### src/rtl/lstm_dense_output.sv
// Fully-connected output stage behind the LSTM network: y = Wy*h + by.
// The hidden vector is captured on hiddenValid. One serial signed MAC walks
// every row, and each row is rounded (half toward +inf) and saturated back to
// Q(QN).(QM). The finished vector is published with a one-cycle outputValid.
module lstm_dense_output #(
  parameter  int HIDDEN_SZ       = 8,
  parameter  int OUTPUT_SZ       = 1,
  parameter  int QN              = 6,
  parameter  int QM              = 11,
  localparam int BITWIDTH        = QN + QM + 1,
  localparam int LAYER_BITWIDTH  = BITWIDTH * HIDDEN_SZ,
  localparam int OUTPUT_BITWIDTH = BITWIDTH * OUTPUT_SZ,
  localparam int HADDR           = $clog2(HIDDEN_SZ),
  localparam int OADDR           = (OUTPUT_SZ > 1) ? $clog2(OUTPUT_SZ) : 1,
  localparam int ACC_W           = 2 * BITWIDTH + HADDR + 1
) (
  input  logic                       clock,
  input  logic                       reset,
  input  logic [LAYER_BITWIDTH-1:0]  hiddenVec,
  input  logic                       hiddenValid,
  input  logic                       wrEn,
  input  logic                       wrBias,
  input  logic [OADDR-1:0]           wrRow,
  input  logic [HADDR-1:0]           wrCol,
  input  logic [BITWIDTH-1:0]        wrData,
  output logic [OUTPUT_BITWIDTH-1:0] outputVec,
  output logic                       outputValid,
  output logic                       busy,
  output logic                       droppedSample
);

  // Storage is sized to the full row address space, so any wrRow/row value
  // indexes a real entry. Rows at or above OUTPUT_SZ are never written or used.
  localparam int ROWS = 1 << OADDR;

  localparam logic signed [ACC_W-1:0] RND_HALF = ACC_W'(1) << (QM - 1);
  localparam logic signed [ACC_W-1:0] SAT_MAX  = (ACC_W'(1) << (BITWIDTH - 1)) - ACC_W'(1);
  localparam logic signed [ACC_W-1:0] SAT_MIN  = ~SAT_MAX;

  typedef enum logic [1:0] {S_IDLE, S_MAC, S_ROUND, S_DONE} state_t;

  state_t state, state_nxt;

  logic signed [BITWIDTH-1:0] wy   [ROWS][HIDDEN_SZ];
  logic signed [BITWIDTH-1:0] by   [ROWS];
  logic signed [BITWIDTH-1:0] hbuf [HIDDEN_SZ];
  logic signed [BITWIDTH-1:0] slot [ROWS];

  logic [OADDR-1:0]        row;
  logic [OADDR-1:0]        row_nxt;
  logic [HADDR-1:0]        col;
  logic signed [ACC_W-1:0] acc;

  logic last_col;
  logic last_row;
  logic do_start;
  logic do_mac;
  logic do_round;
  logic do_done;
  logic coef_wr;

  logic signed [BITWIDTH-1:0]   bias_first;
  logic signed [2*BITWIDTH-1:0] prod;
  logic signed [ACC_W-1:0]      prod_ext;
  logic signed [ACC_W-1:0]      acc_rnd;
  logic signed [ACC_W-1:0]      acc_shr;
  logic signed [BITWIDTH-1:0]   sat_val;
  logic [OUTPUT_BITWIDTH-1:0]   result_vec;

  // A bias enters the accumulator at the product scale: sign-extend it, then shift up by QM.
  function automatic logic signed [ACC_W-1:0] bias_to_acc(input logic signed [BITWIDTH-1:0] b);
    logic signed [ACC_W-1:0] ext;
    ext = {{(ACC_W - BITWIDTH){b[BITWIDTH-1]}}, b};
    return ext <<< QM;
  endfunction

  assign last_col = (col == HADDR'(HIDDEN_SZ - 1));
  assign last_row = (row == OADDR'(OUTPUT_SZ - 1));
  assign row_nxt  = last_row ? row : row + OADDR'(1);

  // State register.
  // NOTE: clocked processes use non-blocking (<=) assignments only. Every
  // register then samples pre-edge values, whatever order the blocks run in.
  always_ff @(posedge clock or negedge reset) begin
    if (!reset) state <= S_IDLE;
    else        state <= state_nxt;
  end

  // Next-state logic: one MAC pass per row, then a ROUND. DONE follows the last row.
  // NOTE: every variable driven here gets a default first, so no path can
  // leave it unassigned and infer a latch.
  always_comb begin
    state_nxt = state;
    unique case (state)
      S_IDLE:  if (hiddenValid) state_nxt = S_MAC;
      S_MAC:   if (last_col)    state_nxt = S_ROUND;
      S_ROUND: state_nxt = last_row ? S_DONE : S_MAC;
      S_DONE:  state_nxt = S_IDLE;
      default: state_nxt = S_IDLE;
    endcase
  end

  // Control decode. Coefficients may only change in IDLE, so a sample in flight always sees one weight set.
  always_comb begin
    do_start = (state == S_IDLE) && hiddenValid;
    do_mac   = (state == S_MAC);
    do_round = (state == S_ROUND);
    do_done  = (state == S_DONE);
    coef_wr  = (state == S_IDLE) && wrEn && (int'(wrRow) < OUTPUT_SZ);
  end

  // Datapath arithmetic: product, rounding, saturation, and by[0] bypass for a write that lands with the capture.
  always_comb begin
    prod       = wy[row][col] * hbuf[col];
    prod_ext   = {{(ACC_W - 2 * BITWIDTH){prod[2*BITWIDTH-1]}}, prod};
    acc_rnd    = acc + RND_HALF;
    acc_shr    = acc_rnd >>> QM;
    sat_val    = acc_shr[BITWIDTH-1:0];
    if (acc_shr > SAT_MAX) sat_val = SAT_MAX[BITWIDTH-1:0];
    if (acc_shr < SAT_MIN) sat_val = SAT_MIN[BITWIDTH-1:0];
    bias_first = (coef_wr && wrBias && (wrRow == '0)) ? wrData : by[0];
  end

  // Pack the finished row results into the output bus layout.
  always_comb begin
    result_vec = '0;
    for (int k = 0; k < OUTPUT_SZ; k++) begin
      result_vec[k*BITWIDTH +: BITWIDTH] = slot[k];
    end
  end

  // Coefficient storage and hidden-vector capture.
  // NOTE: these arrays have no reset. Coefficients must survive a reset, and
  // the capture buffer is always written before it is read.
  always_ff @(posedge clock) begin
    if (coef_wr) begin
      if (wrBias) by[wrRow]        <= wrData;
      else        wy[wrRow][wrCol] <= wrData;
    end
    if (do_start) begin
      for (int j = 0; j < HIDDEN_SZ; j++) begin
        hbuf[j] <= hiddenVec[j*BITWIDTH +: BITWIDTH];
      end
    end
  end

  // Sequencing, accumulation, result slots and the published output.
  always_ff @(posedge clock or negedge reset) begin
    if (!reset) begin
      row           <= '0;
      col           <= '0;
      acc           <= '0;
      outputVec     <= '0;
      outputValid   <= 1'b0;
      busy          <= 1'b0;
      droppedSample <= 1'b0;
      for (int k = 0; k < ROWS; k++) slot[k] <= '0;
    end else begin
      outputValid <= 1'b0;
      if (hiddenValid && (state != S_IDLE)) droppedSample <= 1'b1;
      if (do_start) begin
        row  <= '0;
        col  <= '0;
        acc  <= bias_to_acc(bias_first);
        busy <= 1'b1;
      end
      if (do_mac) begin
        acc <= acc + prod_ext;
        col <= col + HADDR'(1);
      end
      if (do_round) begin
        slot[row] <= sat_val;
        if (!last_row) begin
          row <= row_nxt;
          col <= '0;
          acc <= bias_to_acc(by[row_nxt]);
        end
      end
      if (do_done) begin
        outputVec   <= result_vec;
        outputValid <= 1'b1;
        busy        <= 1'b0;
      end
    end
  end

endmodule

### config.mk
export PLATFORM = ihp-sg13g2
export DESIGN_NAME = lstm_dense_output
export DESIGN_NICKNAME = d
export VERILOG_FILES = /design/src/rtl/lstm_dense_output.sv
export SDC_FILE = /design/constraint.sdc
export NUM_CORES = 2
export LEC_CHECK = 0
export CAP_MARGIN = 20
export CORE_AREA = 20 20 442 277
export DETAILED_ROUTE_END_ITERATION = 6
export DIE_AREA = 0 0 462 297
export DONT_BUFFER_PORTS = 1
export GPL_ROUTABILITY_DRIVEN = 0
export PLACE_DENSITY = 0.88
export SLEW_MARGIN = 20
export SYNTH_ARGS = -nofsm -noshare
export SYNTH_HDL_FRONTEND = slang
export SYNTH_SLANG_ARGS = --single-unit
### constraint.sdc
create_clock -name clock -period 9 [get_ports clock]
set_input_delay 0 -clock clock [delete_from_list [all_inputs] [get_ports clock]]
set_output_delay 0 -clock clock [all_outputs]
set_load 0.005 [all_outputs]
==> results by group <==
Outcome
  – Status: complete, no violations

Final layout
  – Final antenna diode count: 0
  – Finished Core Util: slightly above 70%
  – Layout cell share with drive strength beyond 1: 2.084%
  – Area grow syn2layout: 4.673%
  – Non-Filler Instances: between 5,000 and 6,000
  – Final Instance Area: 77,580 um^2
  – Fillers: between 4,000 and 5,000
  – # nets final: around 5,600

Synthesis
  – Top post-synthesis cells by area: dfrbpq_1, xnor2_1, mux2_1
  – Yosys reg bits: 391
  – Cells after synthesis: 5,237
  – Yosys top cell by area: dfrbpq_1
  – Main combinational cell family by area after synthesis: simple AND/OR/NAND/NOR gates
  – Top FF cell, synth: dfrbpq_1
  – Synth cell types: between 40 and 50
  – Post-synthesis compound-gate area fraction: between 10% and 20%
  – Xor/xnor share of the synthesized area: 13.69%
  – Post-synthesis simple-gate area fraction: about a fifth
  – Synth top area share: about a quarter
  – Post-synthesis sequential area ratio: roughly a quarter
  – Yosys warning total: 2
  – Multiplexer share of the synthesized area: 13.74%
  – Synth Cell Area: 74,110 um^2
  – Syn avg cell area: 14.15 um^2

Routing
  – Drt pass-1 iters: 5
  – Routed Antenna Nets: 0
  – Mean number of vias per cell: between 7 and 8
  – Drt wl/cell: 36.87 um
  – Via Count: between 40,000 and 50,000
  – DRC viols: 0
  – First DRT Iteration DRCs: 3,910
  – Routed wire length: around 200 mm

Clock network
  – Clk buf depth: 3
  – Worst skew pair latency: roughly 0.3 ns
  – TritonCTS Sinks: 391
  – CTS Root Cell: buf_16
  – Htree depth: 3
  – Clock transition at path regs: approximately 0.030 ns
  – CTS tree: done
  – Num CTS Buffers: 58
  – Post-cts resize count: 0

GRT
  – Largest net degree at the start of global routing: between 80 and 90
  – Vias in the first global route: between 30,000 and 40,000
  – First-pass GRT wire length: just under 300 mm
  – Initial antenna violation count: 0
  – GR Util Metal2: between 30 and 40%
  – Overflow after GRT: 0
  – GR peak layer: Metal2
  – Total track usage: 17.96%
  – GRT Metal3 Usage: a little under a third
  – Metal4 Use GR: under 10%

Die
  – I/O pins: approximately 190
  – Rows: between 60 and 70
  – Die Height: ~300 um
  – Floorplan core area: 106,700 um^2
  – Die Width: around 460 um
  – Initial Util: between 60% and 70%
  – Area of the die: 137,200 um^2
  – Tap cell count: 0

Placement
  – HPWL after DPL: 145.0 mm
  – Port Buf Inserts: 0
  – Placed insts: 5,154
  – Placed cell area: a little over 70,000 um^2

STA
  – # setup viols final: 0
  – Final Max Tran Viols: 0
  – Clock skew: between 0.01 and 0.015 ns
  – TNS Setup: 0 ns
  – Setup repair after global routing missed its margin: false
  – Actual slew at the worst max-slew pin: 0.8477 ns
  – Max-Slew Margin vs Limit: approximately 66%
  – Max-fanout violation count: 0
  – F_max: 135.1 MHz
  – Tcrit/Tclk final: 82.25%
  – Final min period: approximately 7.4 ns
  – Final Hold Fails: 0

Hold path
  – Worst min path class: in2reg

Worst setup path
  – WP data required: a little over 9 ns
  – Crit end category: flop
  – Crit-path max FO: 8
  – Class of the most critical setup path: reg2reg
  – Max incr delay on CP: ~0.54 ns
  – CP max stage cell: nor3_1
  – Worst path most repeated cell: buf_1
  – Worst path arrival time: around 7.6 ns
  – Setup crit start kind: flop

Run
  – Max cap viols: 0
[state kept, by name, summed over array words and instances (netlist names)]
signal / cells
row: 1
acc: 40
busy: 1
by: 18
state: 2
hbuf: 144
wy: 144
droppedSample: 1
outputValid: 1
outputVec: 18
col: 3
result_vec: 18
[layout make-up]
| class | count | area [um^2] | share of cell area (%) |
|---|---|---|---|
| tie cells | 306 | 2221 | 2.863 |
| multi-input cells | 4104 | 47830 | 61.66 |
| flip-flops and latches | 391 | 19150 | 24.69 |
| clock inverters | 1 | 5.443 | 0.007016 |
| inverters | 89 | 500.8 | 0.6455 |
| repair buffers | 466 | 4917 | 6.338 |
| clock buffers | 65 | 2948 | 3.801 |
[critical path, delay by kind of cell, from the launching register on]
kind | cells | cell delay [ns]
XOR/XNOR | 5 | 1.13
AO/OA/AOI/OAI | 8 | 1.11
AND/OR/NAND/NOR | 11 | 2.36
buffers and inverters | 6 | 1.58
multiplexers | 3 | 0.84
flip-flops | 1 | 0.25
[cells in the final DEF, fill, tap and decap left out, types with 164 or more instances in the layout]
master,count
xnor2_1,521
nand2_1,440
o21ai_1,438
mux2_1,409
dfrbpq_1,391
a21oi_1,317
nor2_1,312
tiehi,306
buf_1,296
xor2_1,178
a21o_1,171
dlygate4sd3_1,169
nor2b_1,164
[cells in the mapped netlist (all sizes together), types with 140 or more instances]
master	number
buf	652
nor2b	175
dfrbpq	391
nand2b	140
nand2	445
nand3	157
o21ai	438
a21oi	326
a21o	172
mux2	410
xnor2	521
nor2	318
xor2	178
[per-layer routing]
metal,wire [um],vias up
Metal1,-,18330
Metal2,79720,18470
Metal5,5885,-
Metal3,92060,2982
Metal4,22260,445
[final timing paths]
path                              end  depth (start not counted)  slack [ns]  startpoint
hold reg to reg               acc[23]                          2        0.29   by[0][12]
setup reg to reg              acc[39]                         33        1.60      col[0]
hold / removal             wy[0][125]                          3        0.12        wrEn
min in group asynchronous      acc[2]                          2        0.60       reset
max in group asynchronous      acc[3]                          4        7.59       reset
setup / recovery              acc[39]                         33        1.60      col[0]
[stage by stage]
stage | hold slack, ns | worst slack (ns)
final | 0.1243 | 1.597
after global routing | 0.07245 | 1.367
after CTS | 0.04998 | 2.002
after detailed placement | 0.1304 | 2.035
after global placement | 0.1305 | 2.369
after floorplan | 0.09701 | 4.458
[cell families (layout without fill, tap and decap cells)]
logic type      Yosys count  in the layout
mux                     482            482
buf+inv                 741            621
simple gates           1774           1774
compound gates         1149           1149
other cells               1            306
flops                   391            391
xor+xnor                699            699
[repair_timing]
action / 4_1_cts / 5_1_grt
hold buffers: 169 / 0
hold endpoints to repair: 409 / 0
setup buffers: 0 / 0
Power is not shown: default switching activity piles up to over one toggle a cycle in this logic, so the estimate is an artifact.
